[src/rtl/rr_arbiter.sv]
// Four-requester round-robin arbiter with a bounded grant quantum.
// Grants are registered and one-hot. Every release or revocation passes
// through one all-zero turnaround cycle. A holder that has used its full
// quantum is revoked when another requester is waiting.
module rr_arbiter #(
   parameter int unsigned QUANTUM = 4
) (
   input  logic       i_clock,
   input  logic       i_rst_n,
   input  logic       i_req0,
   input  logic       i_req1,
   input  logic       i_req2,
   input  logic       i_req3,
   output logic       o_gnt0,
   output logic       o_gnt1,
   output logic       o_gnt2,
   output logic       o_gnt3,
   output logic [1:0] o_gnt_id,
   output logic       o_busy,
   output logic       o_expire
);

   localparam logic [3:0] LP_QUANTUM = 4'(QUANTUM);

   typedef enum logic [0:0] {
      StIdle,
      StGrant
   } state_t;

   state_t     r_state;
   state_t     w_state_nxt;
   logic [3:0] r_gnt;
   logic [3:0] w_gnt_nxt;
   logic [1:0] r_last;
   logic [1:0] w_last_nxt;
   logic [3:0] r_cnt;
   logic [3:0] w_cnt_nxt;
   logic       r_busy;
   logic       w_busy_nxt;
   logic       r_expire;
   logic       w_expire_nxt;

   logic [3:0] w_req;
   logic [3:0] w_hold_mask;
   logic       w_others;
   logic       w_win_vld;
   logic [1:0] w_win_idx;

   assign w_req       = {i_req3, i_req2, i_req1, i_req0};
   assign w_hold_mask = 4'b0001 << r_last;
   // Any requester other than the current holder is waiting.
   assign w_others    = |(w_req & ~w_hold_mask);

   // Circular search starting just after the last grant, so the last holder
   // ends up with the lowest priority.
   always_comb begin
      logic [1:0] v_idx;
      w_win_vld = 1'b0;
      w_win_idx = 2'd0;
      v_idx     = 2'd0;
      for (int i = 1; i <= 4; i++) begin
         v_idx = r_last + 2'(i);
         if (!w_win_vld && w_req[v_idx]) begin
            w_win_vld = 1'b1;
            w_win_idx = v_idx;
         end
      end
   end

   // Next-state and registered-output decode.
   always_comb begin
      w_state_nxt  = r_state;
      w_gnt_nxt    = r_gnt;
      w_last_nxt   = r_last;
      w_cnt_nxt    = r_cnt;
      w_expire_nxt = 1'b0;
      case (r_state)
         StIdle: begin
            w_gnt_nxt = 4'b0000;
            if (w_win_vld) begin
               w_state_nxt = StGrant;
               w_gnt_nxt   = 4'b0001 << w_win_idx;
               w_last_nxt  = w_win_idx;
               w_cnt_nxt   = 4'd1;
            end
         end
         StGrant: begin
            if (!w_req[r_last]) begin
               // Voluntary release never pulses expire, even at full quantum.
               w_state_nxt = StIdle;
               w_gnt_nxt   = 4'b0000;
            end else if (r_cnt < LP_QUANTUM) begin
               w_cnt_nxt = r_cnt + 4'd1;
            end else if (w_others) begin
               w_state_nxt  = StIdle;
               w_gnt_nxt    = 4'b0000;
               w_expire_nxt = 1'b1;
            end
            // Otherwise no contention: keep the grant, counter saturated.
         end
         default: begin
            w_state_nxt = StIdle;
            w_gnt_nxt   = 4'b0000;
         end
      endcase
      w_busy_nxt = |w_gnt_nxt;
   end

   // State and output registers; reset clears outputs without a clock edge.
   always_ff @(posedge i_clock or negedge i_rst_n) begin
      if (!i_rst_n) begin
         r_state  <= StIdle;
         r_gnt    <= 4'b0000;
         r_last   <= 2'd3;
         r_cnt    <= 4'd0;
         r_busy   <= 1'b0;
         r_expire <= 1'b0;
      end else begin
         r_state  <= w_state_nxt;
         r_gnt    <= w_gnt_nxt;
         r_last   <= w_last_nxt;
         r_cnt    <= w_cnt_nxt;
         r_busy   <= w_busy_nxt;
         r_expire <= w_expire_nxt;
      end
   end

   assign o_gnt0   = r_gnt[0];
   assign o_gnt1   = r_gnt[1];
   assign o_gnt2   = r_gnt[2];
   assign o_gnt3   = r_gnt[3];
   assign o_gnt_id = r_last;
   assign o_busy   = r_busy;
   assign o_expire = r_expire;

endmodule

[config.mk]
export PLATFORM = ihp-sg13g2
export DESIGN_NAME = rr_arbiter
export DESIGN_NICKNAME = d
export VERILOG_FILES = /design/src/rtl/rr_arbiter.sv
export SDC_FILE = /design/constraint.sdc
export NUM_CORES = 1
export LEC_CHECK = 0
export BUFFER_PORTS_ARGS = -buffer_cell sg13g2_buf_2
export CAP_MARGIN = 20
export CORE_MARGIN = 25
export CORE_UTILIZATION = 30
export CTS_CLUSTER_DIAMETER = 30
export DETAILED_ROUTE_END_ITERATION = 7
export SYNTH_ARGS = -nofsm -noshare
export SYNTH_HDL_FRONTEND = slang
export SYNTH_SLANG_ARGS = --single-unit
[constraint.sdc]
create_clock -name i_clock -period 1 [get_ports i_clock]
set_input_delay 0.2 -clock i_clock [delete_from_list [all_inputs] [get_ports i_clock]]
set_output_delay 0.2 -clock i_clock [all_outputs]
set_load 0.1 [all_outputs]
==> results.txt, run 1 <==
The via count came out at 722. The initial utilization of the core area, before any placement, comes to 31.8%. The clock root buffer is sg13g2_buf_2. TritonCTS built the clock tree. The critical path arrival came out at 1.18 ns. The flow ran to the end, but the final reports show violations. In this run the static leakage power is 170 nW. The post-layout minimum cycle time came out at 1.12 ns. The first TritonRoute pass finished after 4 iterations. Tap insertion was completed with 0 tapcells. The top-level I/O count is 14.

The max-slew violation count is 0. The post-route fraction of the period consumed by the critical path came out at 112%. The floorplan die width came out at 118 um. The post-layout instance count excluding filler cells came out at 128. The total power of the final layout is 2.74 mW. The diode insertion count for antenna repair came out at 0.

The largest total area in the synthesized netlist belongs to sg13g2_dfrbpq_1. For this run, the leading register cell type out of synthesis is sg13g2_dfrbpq_1. The switching power total came out at 1.14 mW. Max-cap violations in this run came to 0. The count of unresolved DRC violations after routing is 0.

The worst reg2reg path endpoint is r_cnt[1]$_DFFE_PN0P_. The summed instance area of the synthesized netlist is 1370 um2. The commonest cells after synthesis are 13 x sg13g2_dfrbpq_1, 10 x sg13g2_inv_1, 9 x sg13g2_o21ai_1. sg13g2_dfrbpq_1 is the most common cell in the netlist. The cell count after synthesis is 85. The via-per-instance ratio is 5.64. The category of the critical setup timing path is reg2reg. After detailed placement, the design holds a cell count of 117. Once detailed placement completed, the half-perimeter wirelength came to 2.04 mm. The number of buffers inserted during clock tree synthesis is 3. The worst setup path is launched from a flip-flop. The peak fanout along the critical path came out at 7. After the last flow step, the layout net total stands at 135. The number of antenna violations at the first check in global routing is 0.

The cell-internal power came out at 1.60 mW. The wire length of the first global-routing pass came out at 4.21 mm. The synthesized area per cell is 16.2 um2. The count of port buffers added during placement is 13.

Of the total power, the share spent switching nets is 41.6%. At the end of routability-driven placement, the weighted congestion stood at 0.486. The portion of synthesized cell area occupied by the leading cell type came out at 46.4%. The register bit total from synthesis came out at 13. Entering global routing, the biggest net connects 9 pins. The register area share after synthesis came out at 46.4%. Yosys attributes the largest share of cell area to sg13g2_dfrbpq_1 46%, sg13g2_o21ai_1 5.9%, sg13g2_mux2_2 5.8%.

The detailed router finished its first iteration with 36 violations. Dividing the detail-routed wire length by the instance count gives 20.8 um. The worst register-to-register path begins at o_gnt_id[1]$_DFFE_PN1P_. The floorplan die area came out at 13800 um2. The relative area change from synthesis to final layout is 26.3%. The checks that failed: negative setup slack. The global-route usage over all layers is 2.68%. The worst setup path is captured at a flip-flop. The number of global-route vias before repair is 707. The number of rows in the core area is 17. For the pin with the worst max-slew slack, the measured transition is 0.243 ns. Data on the critical path is required at its endpoint by 1.06 ns.

The routed wire length is 2.66 mm. The maximum level of the CTS H-tree came out at 1. The overall overflow remaining after global route came out at 0. Setup repair after global routing could not meet its margin everywhere.

VDD sags by at most 10000 uV. The timing-limited maximum frequency is 0.896 GHz. For the worst flop-to-flop path, the logic depth is 7.

For this design, the CTS-stage hold fixing added 0 buffers. The number of hold violations in the final report is 0. The number of max-fanout violations in the final report is 0.

The clock arrives with 0.00199 ns of skew. The sequential fraction of design power came out at 41.1%. The worst pin sits at a relative slew slack of 90.3%. The count of fill cells added during filler insertion is 278. The internal reg-to-reg setup slack is -0.12 ns. The core outline area came out at 4320 um2.

The number of routed nets with antenna violations is 0. The latest clock arrival within the worst-skew pair came out at 0.17 ns. The clock share of power came out at 5.9%. For this design, the sink count on the clock tree is 13. Combinational logic burns 52.9% of the power.

The total power per unit cell area came out at 1580 nW/um2. The minimum hold slack is 0.253 ns. The final setup slack of the worst path is -0.117 ns. The overall die height is 118 um. Setup violations remaining at the end of the flow were counted as 13. After clock tree synthesis, the clock-pin slew on the worst setup and hold paths is 0.07 ns. The total nets after synthesis is 91. The number of buffers between clock root and the deepest sink is 2.

The number of distinct library cell variants in the gate-level netlist after synthesis is 24. The class of the tightest hold or removal check is in2async. The share of cells above drive strength 1 came out at 26.6%.

For this run, the number of Yosys warnings is 1.
[power groups by stage]
| stage | sequential (mW) | clock, mW | combinational [mW] |
|---|---|---|---|
| floorplan | 1.46 | 0 | 0.724 |
| global placement | 1.14 | 0 | 1.32 |
| detailed placement | 1.15 | 0 | 1.34 |
| CTS | 1.13 | 0.173 | 1.41 |
| global route | 1.14 | 0.191 | 1.55 |
| finish | 1.13 | 0.163 | 1.45 |
[worst max-delay path by stage]
stage / startpoint / endpoint
2_1_floorplan: o_gnt_id[0]$_DFFE_PN1P_ / o_busy$_DFF_PN0_
3_3_place_gp: i_req0 / r_gnt[3]$_DFF_PN0_
3_5_place_dp: i_req0 / o_busy$_DFF_PN0_
4_1_cts: o_gnt_id[1]$_DFFE_PN1P_ / o_busy$_DFF_PN0_
5_1_grt: o_gnt_id[1]$_DFFE_PN1P_ / r_gnt[3]$_DFF_PN0_
6_report: o_gnt_id[1]$_DFFE_PN1P_ / r_cnt[1]$_DFFE_PN0P_
[per-layer routing]
layer,wire [um],part of all wire [%],vias to the layer above,global-route usage [%]
Metal2,1460,55,325,6.97
Metal1,-,-,389,-
Metal5,0,0,-,0
Metal4,33,1.2,0,0
Metal3,1170,44,8,4.08
[cells by family (layout without fill, tap and decap cells)]
logic type                after synthesis  after routing  share of synthesized area (%)
and+or+nand+nor                        37             37                           25.1
AOI/OAI and AO/OA                      16             16                           11.6
DFF                                    13             13                           46.4
buffers and inverters                  12             55                           7.40
muxes                                   6              6                           8.45
xor gates and xnor gates                1              1                           1.06
[cells in the final DEF (no fill, tap or decap), drive strengths merged]
master   n
nand2    5
a221oi   1
o21ai    9
nor2b    4
or3      1
a22oi    2
buf     44
or4      1
xor2     1
or2      2
nor2     7
nand2b   2
dfrbpq  13
mux2     6
and2     3
nand4    4
a21oi    4
nand3b   3
inv     11
nor3     2
nand3    3
[flip-flops by register name (all words and copies together) (netlist names)]
name / count
o_busy: 1
o_expire: 1
o_gnt_id: 2
r_cnt: 4
r_gnt: 4
r_state: 1
[area by class of cell]
cell class | instances | area, um2 | share of cell area [%]
Inverter | 10 | 59.9 | 3.45
Sequential cell | 13 | 640 | 36.9
Multi-Input combinational cell | 60 | 653 | 37.7
Clock buffer | 3 | 27.2 | 1.57
Clock inverter | 1 | 5.44 | 0.314
Timing Repair Buffer | 41 | 348 | 20.1
[per-stage QoR]
| step | TNS (ns) | area, um2 | worst slack, ns | util [%] |
|---|---|---|---|---|
| 4_1_cts | -0.690 | 1700 | -0.0851 | 39.5 |
| 3_5_place_dp | -0.598 | 1620 | -0.0712 | 37.4 |
| 6_report | -1.18 | 1730 | -0.117 | 40.2 |
| 2_1_floorplan | 0 | 1380 | 0.00612 | - |
| 3_3_place_gp | -0.391 | 1620 | -0.0613 | 37.4 |
| 5_1_grt | -1.97 | 1730 | -0.176 | 40.2 |
[worst max-delay path, cell delays in order, from the launching register on]
cell and delay, ns:
sg13g2_dfrbpq_2 0.24, sg13g2_buf_1 0.09, sg13g2_mux2_2 0.18, sg13g2_mux2_2 0.17, sg13g2_buf_1 0.10, sg13g2_nand2_1 0.05
sg13g2_xor2_1 0.12, sg13g2_nor2_2 0.05
[timing repair]
item / 4_1_cts / 5_1_grt
setup endpoints to repair: 12 / 14
pin swaps: 7 / 5
gates resized for setup: 5 / 3
hold endpoints to repair: 0 / 0
setup buffers: 5 / 5
(Power assumes the default switching activity.)
==> inputs of run 2 (changes only) <==
--- a/config.mk
+++ b/config.mk
@@ -7,10 +7,13 @@
 export LEC_CHECK = 0
 export BUFFER_PORTS_ARGS = -buffer_cell sg13g2_buf_2
 export CAP_MARGIN = 20
+export CELL_PAD_IN_SITES_DETAIL_PLACEMENT = 0
+export CELL_PAD_IN_SITES_GLOBAL_PLACEMENT = 1
 export CORE_MARGIN = 25
 export CORE_UTILIZATION = 30
 export CTS_CLUSTER_DIAMETER = 30
 export DETAILED_ROUTE_END_ITERATION = 7
+export PLACE_DENSITY_LB_ADDON = 0.1
 export SYNTH_ARGS = -nofsm -noshare
 export SYNTH_HDL_FRONTEND = slang
 export SYNTH_SLANG_ARGS = --single-unit
==> results.txt, run 2 (same netlist as run 1, synthesis figures left out) <==
The relative area change from synthesis to final layout is 24.7%. STA classifies the critical path endpoint as a flip-flop. The number of hold violations in the final report came to 0. The clock root buffer is sg13g2_buf_2. For this configuration, the core starts out at a cell density of 31.8%. STA classifies the critical path startpoint as a flip-flop. The diode insertion count for antenna repair is 0.

The post-layout minimum cycle time is 1.07 ns. The clock net in this run drives a total of 13 sinks. The final total negative setup slack came out at -0.561 ns.

Dividing the detail-routed via count by the number of cells gives 5.29. The HPWL after detailed placement is 2.14 mm. The number of max-fanout violations in the final report was 0.

The tool flagged a number of max-cap violations equal to 0. The post-layout instance count excluding filler cells came out at 127. The total power per unit cell area is 1580 nW/um2. Of the total power, the share spent switching nets is 41.4%. The number of global-route vias before repair came out at 734. The number of rows in the core area came out at 17. In this run the number of H-tree levels came out at 1. The post-cts hold buffer count came out at 0. The final estimated routing congestion in global placement is 0.482. The worst setup path is of the reg2reg kind. The post-route fraction of the period consumed by the critical path is 107%.

The pin count of the biggest net entering global routing came out at 9. The latest clock arrival within the worst-skew pair came out at 0.17 ns. The total power of the final layout came out at 2.71 mW.

The floorplan step set the die height to 118 um. The switching power total is 1.12 mW. Leaving out fill and tap cells, the most frequent cells in the layout are 21 x sg13g2_buf_2, 21 x sg13g2_buf_1, 11 x sg13g2_dfrbpq_1. Cells with a size suffix above 1 make up 26.8% of the layout. The storage element area came out at 640 um2. The count of unresolved DRC violations after routing came out at 0. The min-delay analysis places its worst path in the category in2async. The number of antenna violations at the first check in global routing is 0. The via count came out at 672. Buffers placed on the I/O ports in this run total 13. The area of combinational cells with multiple inputs came out at 650 um2.

The timing-limited maximum frequency is 0.933 GHz. The max-slew violation count was 0. In this run, placement finished with an instance count of 116. The detail route stage leaves a number of antenna-violating nets equal to 0. Clock-pin slew was measured on the worst setup and hold paths at 0.07 ns. Clock skew on the completed layout was measured at 0.00658 ns. For this run, the post-layout net count is 134. The run finished, with violations left. The global-route usage over all layers came out at 2.82%. Internal power comes to 1.59 mW. Setup violations remaining at the end of the flow were counted as 12. Setup repair after global routing could not meet its margin everywhere. The wire length of the first global-routing pass is 4.48 mm. The initial detailed-routing violation count came out at 21. The floorplan die area came out at 13800 um2. The worst relative slew slack is 91.3%. The final reports fail on negative setup slack. Across the VDD grid, the largest voltage drop is 8610 uV. The critical path arrival came out at 1.11 ns. The number of buffers inserted during clock tree synthesis came out at 3. Tap insertion was completed with 0 tapcells. The routed wire length came out at 2.61 mm. The floorplan die width is 118 um.

The analysis attributes to cell leakage a power of 166 nW. In this run the standard cell core region covers 4320 um2. For the pin with the worst max-slew slack, the measured transition is 0.217 ns.

The peak fanout along the critical path came out at 7. OpenSTA, run right after detailed placement, puts the worst setup slack at -0.0838 ns. The clock share of power is 6.0%.

The share of total power dissipated in sequential elements is 41.1%. For the worst setup path, the data required time is 1.04 ns. TritonCTS built the clock tree.

The top-level I/O count is 14. Combinational logic is responsible for 52.9% of the overall power. The internal reg-to-reg setup slack is -0.07 ns. The first detailed-routing pass took 4 iterations. The average wire per standard cell is 20.5 um.

The final setup slack of the worst path came out at -0.0715 ns. The layout has 301 filler cells. The overall overflow remaining after global route came out at 0. The clock passes through at most 2 buffers.
[run 2: worst max-delay path, stage by stage (launching register included)]
cell and delay (ns):
sg13g2_dfrbpq_2 0.24, sg13g2_mux2_2 0.19, sg13g2_or4_1 0.20, sg13g2_and2_1 0.09, sg13g2_o21ai_1 0.12, sg13g2_nand4_1 0.10
[run 2: power groups by stage]
stage	registers, mW	clock network [mW]	logic (mW)
after floorplan	1.46	0	0.724
after global placement	1.14	0	1.38
after detailed placement	1.14	0	1.38
after CTS	1.12	0.175	1.44
after global routing	1.13	0.194	1.58
final	1.11	0.163	1.44
[run 2: metrics by stage]
step,cell area [um2],hold slack (ns),util [%]
after CTS,1690,0.245,39.1
after global routing,1710,0.241,39.7
after floorplan,1380,0.265,-
after global placement,1600,0.283,37.1
final,1710,0.247,39.7
after detailed placement,1600,0.284,37.1
[run 2: metal layers]
| layer | wire, um | share of wire (%) | global-route usage, % | vias up |
|---|---|---|---|---|
| Metal1 | - | - | - | 385 |
| Metal4 | 36 | 1.4 | 0 | 0 |
| Metal3 | 1130 | 43 | 4.54 | 6 |
| Metal5 | 0 | 0 | 0 | - |
| Metal2 | 1440 | 55 | 7.04 | 281 |
[run 2: cell type report]
type | instances | share of cell area [%]
clock buffers | 3 | 1.59
clock inverters | 1 | 0.318
inverters | 10 | 3.50
multi-input cells | 60 | 37.9
flip-flops and latches | 13 | 37.4
repair buffers | 40 | 19.3
[run 2: worst paths after layout]
path / from / end / depth (start not counted)
min in group i_clock: r_cnt[3]$_DFFE_PN0P_ / r_cnt[3]$_DFFE_PN0P_ / 2
hold reg to reg: r_cnt[3]$_DFFE_PN0P_ / r_cnt[3]$_DFFE_PN0P_ / 2
max in group asynchronous: i_rst_n / r_gnt[1]$_DFF_PN0_ / 2
setup / recovery: o_gnt_id[1]$_DFFE_PN1P_ / o_busy$_DFF_PN0_ / 5
hold / removal: i_rst_n / o_gnt_id[0]$_DFFE_PN1P_ / 1
setup reg to reg: o_gnt_id[1]$_DFFE_PN1P_ / o_busy$_DFF_PN0_ / 5
[run 2: timing repair]
action,4_1_cts,5_1_grt
gates cloned,0,0
endpoints found under the hold margin,0,0
setup buffers,5,3
pin swaps,4,4
setup endpoints to repair,13,14
gates resized for setup,5,2
==> inputs of run 3 (changes only) <==
--- a/config.mk
+++ b/config.mk
@@ -5,7 +5,6 @@
 export SDC_FILE = /design/constraint.sdc
 export NUM_CORES = 1
 export LEC_CHECK = 0
-export BUFFER_PORTS_ARGS = -buffer_cell sg13g2_buf_2
 export CAP_MARGIN = 20
 export CELL_PAD_IN_SITES_DETAIL_PLACEMENT = 0
 export CELL_PAD_IN_SITES_GLOBAL_PLACEMENT = 1
@@ -13,7 +12,9 @@
 export CORE_UTILIZATION = 30
 export CTS_CLUSTER_DIAMETER = 30
 export DETAILED_ROUTE_END_ITERATION = 7
+export DONT_BUFFER_PORTS = 1
 export PLACE_DENSITY_LB_ADDON = 0.1
+export SLEW_MARGIN = 10
 export SYNTH_ARGS = -nofsm -noshare
 export SYNTH_HDL_FRONTEND = slang
 export SYNTH_SLANG_ARGS = --single-unit
==> results.txt, run 3 (same netlist as run 1, synthesis figures left out) <==
The run finished, with violations left. The final reports fail on negative setup slack. The number of buffers between clock root and the deepest sink is 2. The number of clock sinks seen by CTS came out at 13. In this run, the number of DRC markers left after iteration 0 of detailed routing was 38.

The number of antenna violations at the first check in global routing is 0. The clock input transition at the sequential cells of the worst setup and hold paths came out at 0.08 ns. The floorplan die area came out at 13800 um2. The setup slack at placement came out at -0.0752 ns.

The number of rows in the core area came out at 17. The overall overflow remaining after global route is 0. The number of antenna diodes in the final layout is 0. Leaving out fill and tap cells, the most frequent cell in the layout is sg13g2_buf_1.

The number of well-tap cells placed came out at 0. Pin placement for this block handled 14 I/O pins. Port buffering added 0 buffers.

IR analysis of the VDD net gives a maximum drop of 7170 uV. Based on the critical path, the design can be clocked at up to 0.916 GHz. The latest clock arrival within the worst-skew pair came out at 0.17 ns.

Compared with the post-synthesis result, the final layout area differs by 18.5%. Data on the critical path is required at its endpoint by 1.05 ns. The peak fanout along the critical path came out at 6. The number of max-fanout violations in the final report is 0. The average wire per standard cell came out at 21.7 um. The max-slew violation count came out at 0. The final estimated routing congestion in global placement came out at 0.485. The wire length of the first global-routing pass came out at 4.09 mm.

The final setup slack of the worst path is -0.0920 ns. The total power of the final layout is 2.71 mW. Headroom to the max-slew limit came out at 91.4%.

The count of fill cells added during filler insertion came out at 290. In this run the clock root is driven by a sg13g2_buf_2. For the pin with the worst max-slew slack, the measured transition is 0.217 ns.

The amount of wire on Metal4 after detailed routing is 0 um. In the final layout, the share of cells above drive strength 1 is 22.6%. The worst setup path is captured at a flip-flop. The number of buffers inserted during clock tree synthesis came out at 3. After detailed routing, the number of remaining DRC violations is 0. The overall die height is 118 um. The number of nets in the finished design came out at 122.

For this design the ratio of total power to cell area is 1670 nW/um2. Setup violations remaining at the end of the flow were counted as 13. Summed over all layers, the routed wires come to 2.50 mm. The core outline area came out at 4320 um2. The wire length the detailed router placed on Metal2 is 1.37 mm. In the layout the commonest cells are 16 x sg13g2_buf_1, 12 x sg13g2_buf_2, 11 x sg13g2_dfrbpq_1. The global-route usage over all layers came out at 2.67%.

CTS built an H-tree with a depth of 1. The worst setup path is launched from a flip-flop. Of the available clock period, the critical path in the final layout requires 109%. The first-pass iteration count of the detailed router is 4. The via-per-instance ratio came out at 5.62. The clock arrives with 0.00772 ns of skew. The pin count of the biggest net entering global routing is 14. The tightest min-delay check is of the in2async type. The routed length on Metal3 is 1.13 mm. The starting density of the core is 31.8%. The number of cells in the design after placement is 108.

The floorplan die width came out at 118 um. The sum of net half-perimeters after detailed placement is 2.03 mm. The critical path arrival came out at 1.14 ns. TritonCTS built the clock tree.

The number of routed nets with antenna violations came out at 0. The number of hold violations in the final report is 0. Setup repair after global routing could not meet its margin everywhere. The via count is 646. The post-layout minimum cycle time is 1.09 ns. The static power due to leakage is 173 nW. The max capacitance violation total is 0. The post-layout instance count excluding filler cells came out at 115.

The category of the critical setup timing path is reg2reg. The number of global-route vias before repair is 672.
-- run 3: cell types whose count changed in the layout (fill, tap and decap cells not counted) --
cell / change
sg13g2_buf_2: -9
sg13g2_a21oi_1: +1
sg13g2_buf_1: -5
sg13g2_a21oi_2: -1
sg13g2_buf_8: +1
sg13g2_buf_4: +1
-- run 3: layout make-up --
class | instances | area [um2] | area share (%)
clock buffers | 3 | 27.2 | 1.67
multi-input cells | 60 | 644 | 39.6
inverters | 10 | 59.9 | 3.68
clock inverters | 1 | 5.44 | 0.334
repair buffers | 28 | 250 | 15.4
flip-flops and latches | 13 | 640 | 39.4
-- run 3: path summary, 6_finish.rpt --
| kind | from | to | slack, ns | cells after the start |
|---|---|---|---|---|
| max in group asynchronous | i_rst_n | r_gnt[1]$_DFF_PN0_ | 0.85 | 0 |
| max reg2reg | o_gnt_id[1]$_DFFE_PN1P_ | o_busy$_DFF_PN0_ | -0.09 | 5 |
| min in group i_clock | i_req3 | r_gnt[1]$_DFF_PN0_ | 0.28 | 3 |
| min | i_rst_n | r_cnt[1]$_DFFE_PN0P_ | 0.12 | 0 |
| max | o_gnt_id[1]$_DFFE_PN1P_ | o_busy$_DFF_PN0_ | -0.09 | 5 |
| min reg2reg | r_cnt[3]$_DFFE_PN0P_ | r_cnt[3]$_DFFE_PN0P_ | 0.30 | 2 |
-- run 3: what timing repair did --
item | 4_1_cts | 5_1_grt
setup buffers | 3 | 2
pin swaps | 7 | 3
hold buffers | 0 | 0
resized for setup | 3 | 1
cloned | 0 | 0
endpoints found under the setup margin | 13 | 14
-- run 3: metrics by stage --
| stage | hold WS [ns] | utilization (%) | setup TNS, ns | instance area, um2 |
|---|---|---|---|---|
| 2_1_floorplan | 0.265 | - | 0 | 1380 |
| 3_3_place_gp | 0.281 | 35.8 | -0.225 | 1550 |
| 3_5_place_dp | 0.283 | 35.8 | -0.423 | 1550 |
| 4_1_cts | 0.115 | 37.5 | -0.750 | 1620 |
| 5_1_grt | 0.100 | 37.7 | -1.62 | 1630 |
| 6_report | 0.117 | 37.7 | -0.587 | 1630 |
-- run 3: routing by layer --
metal	global-route usage [%]	share of wire, %	vias up
Metal5	0	0	-
Metal4	0	0	0
Metal3	4.64	45	0
Metal2	6.20	55	284
Metal1	-	-	362
-- run 3: critical path, cell delays in order, from the launching register on --
cell and delay (ns):
sg13g2_dfrbpq_2 0.24, sg13g2_mux2_2 0.18, sg13g2_or4_1 0.20, sg13g2_nand3b_1 0.11
sg13g2_nand4_1 0.16, sg13g2_nand4_1 0.07
-- run 3: power breakdown --
group          switching, mW  total (mW)  internal, mW
registers              0.104        1.11          1.00
clock network          0.103       0.167        0.0634
logic                  0.896        1.44         0.543
